===== config.mk =====
export PLATFORM = ihp-sg13g2
export DESIGN_NAME = rgb_fade_driver
export DESIGN_NICKNAME = d
export VERILOG_FILES = /design/src/rtl/rgb_fade_driver_pkg.sv /design/src/rtl/pwm_fade_channel.sv /design/src/rtl/rgb_fade_driver.sv
export SDC_FILE = /design/constraint.sdc
export NUM_CORES = 1
export LEC_CHECK = 0
export ABC_AREA = 1
export BUFFER_PORTS_ARGS = -buffer_cell sg13g2_buf_2
export CORE_MARGIN = 24
export CORE_UTILIZATION = 52
export CTS_BUF_LIST = sg13g2_buf_16
export DETAILED_ROUTE_END_ITERATION = 10
export PLACE_DENSITY_LB_ADDON = 0.2
export SETUP_SLACK_MARGIN = 0.4
export SYNTH_ARGS = -nofsm -noshare
export SYNTH_HDL_FRONTEND = slang
export SYNTH_HIERARCHICAL = 1
export SYNTH_SLANG_ARGS = --single-unit

===== constraint.sdc =====
create_clock -name clk -period 1 [get_ports clk]
set_input_delay 0 -clock clk [delete_from_list [all_inputs] [get_ports clk]]
set_output_delay 0 -clock clk [all_outputs]
set_load 0.1 [all_outputs]

===== src/rtl/rgb_fade_driver_pkg.sv =====
// Shared definitions for the RGB fade driver: channel ordering and default sizing.
package rgb_fade_driver_pkg;

    localparam int unsigned NUM_CH           = 3;
    localparam int unsigned RGB_R            = 2;
    localparam int unsigned RGB_G            = 1;
    localparam int unsigned RGB_B            = 0;
    localparam int unsigned DEFAULT_PWM_BITS = 4;
    localparam int unsigned DEFAULT_STEP     = 1;

endpackage : rgb_fade_driver_pkg


===== src/rtl/pwm_fade_channel.sv =====
// One LED channel: latched on/off target, duty ramp toward 0 or MAX, and PWM compare.
module pwm_fade_channel
    import rgb_fade_driver_pkg::*;
#(
    parameter int unsigned PWM_BITS = DEFAULT_PWM_BITS,
    parameter int unsigned STEP     = DEFAULT_STEP
) (
    input  logic                clk,
    input  logic                reset,
    input  logic                en,
    input  logic                capture,
    input  logic                step,
    input  logic                target_in,
    input  logic [PWM_BITS-1:0] cnt,
    output logic                pwm_out,
    output logic [PWM_BITS-1:0] duty,
    output logic                settled
);

    localparam int unsigned MAX = (1 << PWM_BITS) - 1;
    localparam int unsigned EXT = PWM_BITS + 1;

    logic                target;
    logic [EXT-1:0]      duty_ext;
    logic [EXT-1:0]      sum_ext;
    logic [PWM_BITS-1:0] duty_next;

    // Ramp one STEP toward the target level; the extra bit keeps the add from wrapping.
    always_comb begin
        duty_ext  = {1'b0, duty};
        sum_ext   = duty_ext + EXT'(STEP);
        duty_next = duty;
        if (target) begin
            duty_next = (sum_ext > EXT'(MAX)) ? PWM_BITS'(MAX) : sum_ext[PWM_BITS-1:0];
        end else begin
            duty_next = (duty_ext > EXT'(STEP)) ? PWM_BITS'(duty_ext - EXT'(STEP)) : '0;
        end
    end

    assign settled = target ? (duty == PWM_BITS'(MAX)) : (duty == '0);

    always_ff @(posedge clk or posedge reset) begin
        if (reset) begin
            target  <= 1'b0;
            duty    <= '0;
            pwm_out <= 1'b0;
        end else if (en) begin
            if (capture) begin
                target <= target_in;
            end
            if (step) begin
                duty <= duty_next;
            end
            pwm_out <= (cnt < duty);
        end
    end

endmodule : pwm_fade_channel


===== src/rtl/rgb_fade_driver.sv =====
// Three-channel PWM LED driver whose duties fade toward the latched RGB on/off code.
module rgb_fade_driver
    import rgb_fade_driver_pkg::*;
#(
    parameter int unsigned PWM_BITS = DEFAULT_PWM_BITS,
    parameter int unsigned STEP     = DEFAULT_STEP
) (
    input  logic                         clk,
    input  logic                         reset,
    input  logic                         en,
    input  logic [NUM_CH-1:0]            rgb_in,
    output logic [NUM_CH-1:0]            pwm_out,
    output logic [NUM_CH*PWM_BITS-1:0]   duty,
    output logic                         period_start,
    output logic                         settled
);

    localparam int unsigned MAX = (1 << PWM_BITS) - 1;

    logic [PWM_BITS-1:0] cnt;
    logic                cnt_last;
    logic                step_stb;
    logic [NUM_CH-1:0]   ch_settled;

    // Period is MAX cycles: capture on cnt==0, step on cnt==MAX-1.
    assign cnt_last     = (cnt == PWM_BITS'(MAX - 1));
    assign period_start = en && (cnt == '0);
    assign step_stb     = en && cnt_last;
    assign settled      = &ch_settled;

    always_ff @(posedge clk or posedge reset) begin
        if (reset) begin
            cnt <= '0;
        end else if (en) begin
            cnt <= cnt_last ? '0 : cnt + PWM_BITS'(1);
        end
    end

    for (genvar i = 0; i < NUM_CH; i++) begin : g_ch
        pwm_fade_channel #(
            .PWM_BITS (PWM_BITS),
            .STEP     (STEP)
        ) u_ch (
            .clk       (clk),
            .reset     (reset),
            .en        (en),
            .capture   (period_start),
            .step      (step_stb),
            .target_in (rgb_in[i]),
            .cnt       (cnt),
            .pwm_out   (pwm_out[i]),
            .duty      (duty[i*PWM_BITS +: PWM_BITS]),
            .settled   (ch_settled[i])
        );
    end

endmodule : rgb_fade_driver


==> flow_summary.ini, run 1 <==
[worst_setup_path]
reg2reg_depth = 6
startpoint_type = register
critPathKind = register to register
cp.arrival_ns = 1.11
cp.required_ns = 0.99
reg2reg_slack_ns = -0.11
path_max_fanout = 5
cp-end-kind = register

[route]
drc = 0
drtPass1Iterations = 5
drt-initial-drc-count = 250
routedWlPerCell_um = 31.5
ant_nets = 0
totalWireLength_um = 10400
routed_via_density = 6.77
vias = 2241

[power_and_ir_drop]
ir_worst_vdd_uv = 23400
p_int_mw = 4.12
p_leak_nw = 83.1
power_mw = 7.02
p_per_area_nw_per_um2 = 1510
comb_power_share_pct = 56.5
p_sw_mw = 2.90
switching_share_pct = 41.3
clockPowerShare_pct = 15.0
power_frac_seq_pct = 28.5

[logic_synthesis]
synthTopCellsByCount = 71 x nand2_1, 39 x nor2_1, 36 x inv_1
netlist_area_um2 = 2680
synth_area_leader_cell = dfrbpq_1
yosysUniqueCellTypes = 17
synth-main-ff-cell = dfrbpq_1
syn_inst = 229
ys_seq_elements = 22
seq_area_frac_synth_pct = 40.2
netlist.area_leader.share_pct = 40.2
syn_nets = 235
ys_warn_count = 6
syn_avg_cell_area_um2 = 11.7
synth_area_leaders = dfrbpq_1 40%, nand2_1 19%, nor2_1 11%
synth.most_common_cell = nand2_1

[cts]
cts_hold_buf = 0
clock_latency_ns = 0.14
htreeDepth = 2
cts_buffers = 5
cts.sinks = 22
clk_pin_slew_ns = 0.02
cts_tree = done
cts_root_buf = buf_16
cts_buffer_depth = 2

[grt]
antenna_found_initial = 0
grt_pass1_vias = 1744
grt_max_degree = 9
grtUsageTotal_pct = 6.72
grt_pass1_wl_um = 10900
overflow = 0

[die]
dieArea_um2 = 14400
ios = 23
initial_core_util_pct = 55.1
rows = 18
core_um2 = 4870
die_h_um = 120
n_tap_cell = 0
die_w_um = 120

[cells_and_area]
drive_above_1_share_pct = 44.1
fin_nets = 336
fin_cells = 331
fin_util_pct = 95.3
diodes = 0
syn2layout_area_growth_pct = 73.0
fillers = 85
final_area_um2 = 4640

[worst_hold_path]
holdCritPathClass = input port to register
hold_depth = 3

[timing]
setup_viol = 14
worst_pin_slew_ns = 0.247
rsz0062_at_grt = true
slew_headroom_pct = 90.1
fmax_ghz = 0.898
drv_fanout = 0
postLayoutSetupSlackWorst_ns = -0.113
fin_skew_ns = 0.00223
finalCritPeriodShare_pct = 111
fin_setup_tns_ns = -0.782
fin_hold_ws_ns = 0.0373
maxSlewViolCount = 0
hold_violations = 0
period_minus_slack_ns = 1.11

[run_status]
violations = negative setup slack
outcome = complete, but fails checks

[flow_run]
maxCapViolations = 0

[placed_design]
placed_cells = 265
post-place-ws_ns = 0.0800
gp_congestion = 0.493
dpl.hpwl_um = 3960
numPortBuffers = 22
place_area_um2 = 3090
logic make-up (layout without fill, tap and decap cells):
group | after synthesis | count (layout) | synth area share [%]
compound gates | 24 | 24 | 8.32
flops | 22 | 22 | 40.2
xor+xnor | 4 | 4 | 2.17
buf+inv | 36 | 138 | 7.31
simple gates | 143 | 143 | 42.0
final timing paths:
check	startpoint	endpoint
max	cnt[2]	g_ch[2].u_ch/duty[3]
min	rgb_in[0]	g_ch[0].u_ch/target
max reg2reg	cnt[2]	g_ch[2].u_ch/duty[3]
min reg2reg	g_ch[1].u_ch/pwm_out	g_ch[1].u_ch/pwm_out
max in group asynchronous	reset	g_ch[1].u_ch/pwm_out
min in group asynchronous	reset	cnt[3]
timing repair:
item,in CTS,in global routing
pin swaps,23,26
setup endpoints to repair,32,34
gates resized for setup,65,82
setup buffers,43,15
flip-flops by register name (all words and copies together) (netlist names):
name               count
cnt                    4
g_ch.u_ch/duty        12
g_ch.u_ch/pwm_out      3
g_ch.u_ch/target       3
power by group through the flow:
| stage | Sequential (mW) | Combinational, mW | Clock, mW |
|---|---|---|---|
| 6_report | 2.00 | 3.97 | 1.05 |
| 5_1_grt | 2.02 | 4.14 | 1.09 |
| 4_1_cts | 1.93 | 2.74 | 1.04 |
| 3_5_place_dp | 1.99 | 2.12 | 0 |
| 3_3_place_gp | 1.98 | 2.11 | 0 |
| 2_1_floorplan | 2.77 | 0.825 | 0 |
cell type report:
type / instances / area [um^2] / share of cell area (%)
Clock buffer: 5 / 227 / 4.89
Multi-Input combinational cell: 171 / 1600 / 34.5
Inverter: 36 / 285 / 6.14
Sequential cell: 22 / 1110 / 23.9
Timing Repair Buffer: 94 / 1400 / 30.3
Clock inverter: 3 / 16.3 / 0.352
critical path, stage by stage (launching register included):
cell	delay, ns
dfrbpq_2	0.20
nand3_1	0.13
nor2_2	0.19
nand2_2	0.14
inv_4	0.07
nand3_1	0.11
a22oi_1	0.13
placed cells by master, fill, tap and decap left out, drive strengths merged, types with 3 or more instances in the layout:
| cell | count |
|---|---|
| a21oi | 12 |
| nor2b | 6 |
| buf | 99 |
| dfrbpq | 22 |
| a22oi | 3 |
| nor3 | 6 |
| nand2 | 74 |
| nor2 | 40 |
| nand3 | 11 |
| xnor2 | 4 |
| inv | 39 |
| o21ai | 9 |
| nor4 | 4 |
routing by layer:
metal   global-route usage, %  up-vias  wire length (um)
Metal1                      -      930                 -
Metal2                   18.6     1032              4860
Metal3                   9.13      270              3630
Metal4                  0.299        9              1890
Metal5                      0        -                53
Note: power is estimated with default switching activity, not from simulation.
==> run 2: changes to the inputs <==
CORE_UTILIZATION = 62   (was 52)
CTS_CLUSTER_SIZE = 7   (was unset)
MAX_ROUTING_LAYER = Metal4   (was unset)
clock period = 1.3 ns   (was 1 ns; I/O delays follow)
==> run 2 against run 1 <==
  * The run now fails in global routing
  * Synthesized cell count unchanged
  * Area after synthesis unchanged
==> flow_summary.ini, run 2 <==
[die]
die_w_um = 114
ios = 23
rows = 16
die_h_um = 114
initial_core_util_pct = 67.4

[grt]
grt_max_degree = 9
antenna_found_initial = 0

[run_status]
haltStage = global routing
outcome = did not finish
firstError = [ERROR DPL-0033] detailed placement checks failed during check placement.

[logic_synthesis]
synth_area_leader_cell = dfrbpq_1
yosysUniqueCellTypes = 17
synth_comb_area_leader = simple AND/OR/NAND/NOR gates
synth_area_leaders = dfrbpq_1 40%, nand2_1 19%, nor2_1 11%
syn_avg_cell_area_um2 = 11.7
syn_inst = 229
syn_nets = 235
synth.most_common_cell = nand2_1
ys_seq_elements = 22
netlist.area_leader.share_pct = 40.2
synth_xor_xnor_area_share_pct = 2.17
synth_mux_area_share_pct = 0
synth_compound_area_share_pct = 8.32
ys_warn_count = 6
seq_area_frac_synth_pct = 40.2
synth_simple_gate_area_share_pct = 42.0
netlist_area_um2 = 2680
synth-main-ff-cell = dfrbpq_1
synthTopCellsByCount = 71 x nand2_1, 39 x nor2_1, 36 x inv_1

[cts]
cts.sinks = 22
cts_buffer_depth = 2
htreeDepth = 2
cts_buffers = 5
cts_root_buf = buf_16

[placed_design]
numPortBuffers = 22
placed_cells = 255
gp_congestion = 0.583
dpl.hpwl_um = 3920
post-place-ws_ns = 0.267

[timing]
crit_endpoint = settled
endpoint_type = output port
[run 2: per-stage QoR]
step | cell area [um^2] | util [%]
floorplan | 2740 | -
global placement | 2970 | 74.7
detailed placement | 2970 | 74.7
CTS | 3560 | 89.5
[run 2: cell families after synthesis]
| group | Yosys count |
|---|---|
| and+or+nand+nor | 143 |
| buffers and inverters | 36 |
| AOI/OAI and AO/OA | 24 |
| DFF | 22 |
| xor gates and xnor gates | 4 |
[run 2: repair_timing]
action,4_1_cts
setup endpoints to repair,17
hold buffers,0
resized for setup,15
pin swaps,6
setup buffers,35
==> run 3: changes to the inputs <==
CORE_AREA = 24 24 115 118   (was unset)
CORE_MARGIN = unset   (was 24)
CORE_UTILIZATION = unset   (was 62)
CTS_BUF_LIST = unset   (was sg13g2_buf_16)
CTS_CLUSTER_SIZE = unset   (was 7)
DIE_AREA = 0 0 139 142   (was unset)
MAX_ROUTING_LAYER = unset   (was Metal4)
PLACE_DENSITY_LB_ADDON = 0.15   (was 0.2)
SETUP_SLACK_MARGIN = unset   (was 0.4)
==> run 3 against run 2 <==
  * The run now ends clean
==> flow_summary.ini, run 3 (synthesized netlist as in run 1, its figures left out) <==
[grt]
overflow = 0
grtUsageTotal_pct = 3.85
antenna_found_initial = 0
grt_max_degree = 9
grt_pass1_wl_um = 8520
grt_pass1_vias = 1458

[cells_and_area]
layout_common_cells = 70 x nand2_1, 39 x nor2_1, 36 x inv_1
largest_reg_flops = 12
fin_nets = 273
reg_top3 = g_ch.u_ch/duty x12, cnt x4
regMostFlops = g_ch.u_ch/duty
syn2layout_area_growth_pct = 15.6
drive_above_1_share_pct = 16.8
final_common_cell = nand2_1
final_area_um2 = 3100
diodes = 0

[route]
wl_metal4_um = 63
wl_metal3_um = 2290
drc = 0
drtPass1Iterations = 4
ant_nets = 0
routed_via_density = 5.38
dr.max_layer_used = Metal4
routedWlPerCell_um = 19.6
drt-initial-drc-count = 77
totalWireLength_um = 5250
vias = 1441
metal2_length_um = 2900

[cts]
cts_buffer_depth = 2
clock_latency_ns = 0.20
cts.sinks = 22
cts_buffers = 5
htreeDepth = 2
cts_root_buf = buf_4
clk_pin_slew_ns = 0.05
cts_tree = done

[timing]
period_minus_slack_ns = 1.17
finalCritPeriodShare_pct = 90.1
rsz0062_at_grt = true
fmax_ghz = 0.854
worst_pin_slew_ns = 0.245
fin_skew_ns = 0.00537
fin_setup_tns_ns = 0
slew_headroom_pct = 90.2
maxSlewViolCount = 0
setup_viol = 0
drv_fanout = 0
hold_violations = 0
fin_hold_ws_ns = 0.0718

[die]
dieArea_um2 = 19700
n_tap_cell = 0
rows = 24
die_h_um = 142
ios = 23
initial_core_util_pct = 32.6
die_w_um = 139
core_um2 = 8230

[power_and_ir_drop]
p_leak_nw = 326
power_mw = 3.40
p_per_area_nw_per_um2 = 1100
ir_worst_vdd_uv = 4210

[worst_setup_path]
startpoint_type = register
cp.required_ns = 1.30
cp-end-kind = primary output
path_max_fanout = 8
critPathKind = register to primary output
cp.arrival_ns = 1.17

[flow_run]
maxCapViolations = 0

[placed_design]
dpl.hpwl_um = 4050
place_area_um2 = 2940
gp_congestion = 0.488
numPortBuffers = 22

[run_status]
outcome = complete, no violations

[worst_hold_path]
holdCritPathClass = input port to register
-- run 3: path summary, 6_finish.rpt --
check                                     start                    to  slack [ns]  cells past startpoint
max                        g_ch[1].u_ch/duty[1]               settled        0.13                      6
min                                          en  g_ch[2].u_ch/pwm_out        0.07                      4
max reg2reg                              cnt[2]  g_ch[1].u_ch/duty[3]        0.15                      6
min reg2reg                g_ch[0].u_ch/pwm_out  g_ch[0].u_ch/pwm_out        0.30                      2
max in group asynchronous                 reset  g_ch[2].u_ch/duty[3]        1.09                      2
min in group asynchronous                 reset                cnt[0]        0.14                      2
-- run 3: what timing repair did --
item / 4_1_cts / 5_1_grt
hold endpoints to repair: 3 / 0
gates resized for setup: 0 / 3
setup buffers: 0 / 1
hold buffers: 3 / 0
endpoints found under the setup margin: 0 / 7
-- run 3: area by class of cell --
type                    instances  area [um^2]
multi-input cells             171         1420
inverters                      36          200
fillers                       571         5130
repair buffers                 31          298
flip-flops and latches         22         1090
clock inverters                 2         10.9
clock buffers                   6         79.8
-- run 3: routing by layer --
metal	track usage, %	vias up
Metal1	-	807
Metal2	9.37	620
Metal3	6.27	14
Metal4	0.191	0
Metal5	0	-
-- run 3: metrics by stage --
| step | utilization [%] | setup slack [ns] | std cells |
|---|---|---|---|
| 6_report | 37.7 | 0.129 | 268 |
| 5_1_grt | 37.7 | -0.0257 | 268 |
| 4_1_cts | 37.5 | 0.0448 | 267 |
| 3_5_place_dp | 35.8 | 0.144 | 256 |
| 3_3_place_gp | 35.8 | 0.209 | 256 |
| 2_1_floorplan | - | -0.181 | 229 |
-- run 3: worst max-delay path, cell delays in order (launching register included) --
cell      delay, ns
dfrbpq_1       0.28
nand2_2        0.10
nor2b_2        0.08
nand3_1        0.13
o21ai_1        0.08
and3_1         0.15
buf_4          0.17
-- run 3: power by group --
part           switching, mW  internal, mW
logic                   1.12         0.416
clock network          0.166         0.155
registers              0.246          1.29
==> run 4: changes to the inputs <==
clock period = 1.1 ns   (was 1.3 ns; I/O delays follow)
==> run 4 against run 3 <==
  * Critical path depth up 1
  * Sequential share of layout area down 3.2 points
  * First-iteration DRC count up 36%
  * Register-to-register slack worse by 0.03 ns
  * Setup slack worse by 0.077 ns
  * Highest routed layer unchanged
==> flow_summary.ini, run 4 (synthesized netlist as in run 1, its figures left out) <==
[run_status]
outcome = complete, no violations

[cells_and_area]
fin_cells = 305
fin_util_pct = 41.9
fin_nets = 311
largest_reg_flops = 12
final_common_cell = nand2_1
diodes = 0
fillers = 562
reg_top3 = g_ch.u_ch/duty x12, cnt x4
layout_common_cells = 70 x nand2_1, 44 x buf_1, 34 x nor2_1
syn2layout_area_growth_pct = 28.6
drive_above_1_share_pct = 19.7
regMostFlops = g_ch.u_ch/duty

[power_and_ir_drop]
p_sw_mw = 1.88
comb_power_share_pct = 49.7
p_per_area_nw_per_um2 = 1210
switching_share_pct = 44.9
clockPowerShare_pct = 8.5
p_int_mw = 2.31
p_leak_nw = 304
power_frac_seq_pct = 41.8
ir_worst_vdd_uv = 12600

[worst_setup_path]
startpoint_type = register
path_buf_inv = 3
timing.rr.start = cnt[3]
max_stage_delay_ns = 0.21
crit_chain = inv_2 > nand2_1 > nor2_2 > inv_1 > o21ai_1 > and3_2 > buf_16
cpMaxStageDelayCell = dfrbpq_2
cp.arrival_ns = 1.05
cp-end-kind = primary output
reg2reg_slack_ns = 0.12
cp.required_ns = 1.10
reg2reg_depth = 6
path_max_fanout = 5
critPathKind = register to primary output
r2r-end = g_ch[0].u_ch/target
crit_family = simple AND/OR/NAND/NOR gates

[route]
drc = 0
wl_metal4_um = 176
wl_metal3_um = 2630
ant_nets = 0
vias = 1608
totalWireLength_um = 5790
drt-initial-drc-count = 105
routed_via_density = 5.27
drtPass1Iterations = 4
routedWlPerCell_um = 19.0
metal2_length_um = 2980

[timing]
fin_skew_ns = 0.00436
fmax_ghz = 0.954
maxSlewViolCount = 0
slew_headroom_pct = 88.4
drv_fanout = 0
hold_violations = 0
worst_pin_slew_ns = 0.291
finalCritPeriodShare_pct = 95.3
rsz0062_at_grt = true
postLayoutSetupSlackWorst_ns = 0.0521
period_minus_slack_ns = 1.05
setup_viol = 0

[worst_hold_path]
min_to = g_ch[2].u_ch/pwm_out
hold_depth = 4
min-delay-start = en
holdCritPathClass = input port to register

[cts]
cts_tree = done
cts_buffer_depth = 2
cts_buffers = 5
htreeDepth = 2
clock_latency_ns = 0.19
clk_pin_slew_ns = 0.05
cts.sinks = 22
cts_root_buf = buf_4

[grt]
grt_pass1_vias = 1526
grt_max_degree = 9
antenna_found_initial = 0
grtUsageTotal_pct = 4.04
overflow = 0
grt_pass1_wl_um = 9130

[flow_run]
maxCapViolations = 0

[placed_design]
dpl.hpwl_um = 4170
numPortBuffers = 22
placed_cells = 264
post-place-ws_ns = 0.0755
gp_congestion = 0.497

[die]
die_h_um = 142
die_w_um = 139
dieArea_um2 = 19700
ios = 23
rows = 24
initial_core_util_pct = 32.6
core_um2 = 8230
n_tap_cell = 0
run 4: cell types whose count changed in the layout (fill, tap and decap cells not counted), sizes merged:
cell	before	now
buf	34	71
run 4: layout make-up:
class                   count  area [um^2]  area share [%]
clock buffers               5         72.6            2.10
inverters                  36          205            5.94
repair buffers             69          619            17.9
clock inverters             2         10.9           0.316
flip-flops and latches     22         1100            31.9
multi-input cells         171         1440            41.8
run 4: worst max-delay path by stage:
stage	start	end	depth (start not counted)	slack [ns]
6_report	g_ch[2].u_ch/duty[3]	settled	7	0.05
5_1_grt	g_ch[2].u_ch/duty[3]	settled	7	-0.05
4_1_cts	g_ch[0].u_ch/duty[1]	settled	7	0.003
3_5_place_dp	g_ch[2].u_ch/duty[2]	settled	7	0.08
3_3_place_gp	g_ch[2].u_ch/duty[1]	settled	7	0.09
2_1_floorplan	cnt[3]	g_ch[0].u_ch/target	6	-0.38
run 4: worst reg2reg max path: cells and delay by family (launching register included):
kind / cells / stage delay, ns
and+or+nand+nor: 4 / 0.56
DFF: 1 / 0.23
buffers and inverters: 1 / 0.05
AOI/OAI and AO/OA: 1 / 0.04
run 4: what timing repair did:
action / 4_1_cts / 5_1_grt
hold endpoints to repair: 3 / 0
endpoints found under the setup margin: 1 / 3
gates resized for setup: 5 / 9
hold buffers: 3 / 0
setup buffers: 3 / 28
pin swaps: 1 / 4
run 4: per-layer routing:
metal,GRT usage [%],share of wire [%],vias to the layer above
Metal5,0,0,-
Metal4,0,3.0,0
Metal3,6.67,45,30
Metal1,-,-,887
Metal2,9.90,52,691
run 4: power by group through the flow:
stage	Clock (mW)	Sequential, mW	Combinational (mW)
floorplan	0	2.50	0.734
global placement	0	1.80	1.93
detailed placement	0	1.80	1.91
CTS	0.367	1.77	1.95
global route	0.403	1.78	2.29
finish	0.355	1.75	2.08
run 4: metrics by stage:
step	power [mW]	instance area [um^2]	setup TNS, ns	hold WS, ns
after floorplan	3.24	2720	-1.13	0.107
after global placement	3.73	3020	0	0.175
after detailed placement	3.71	3020	0	0.178
after CTS	4.09	3210	0	0.0838
after global routing	4.48	3450	-0.0677	0.0976
final	4.18	3450	0	0.0949
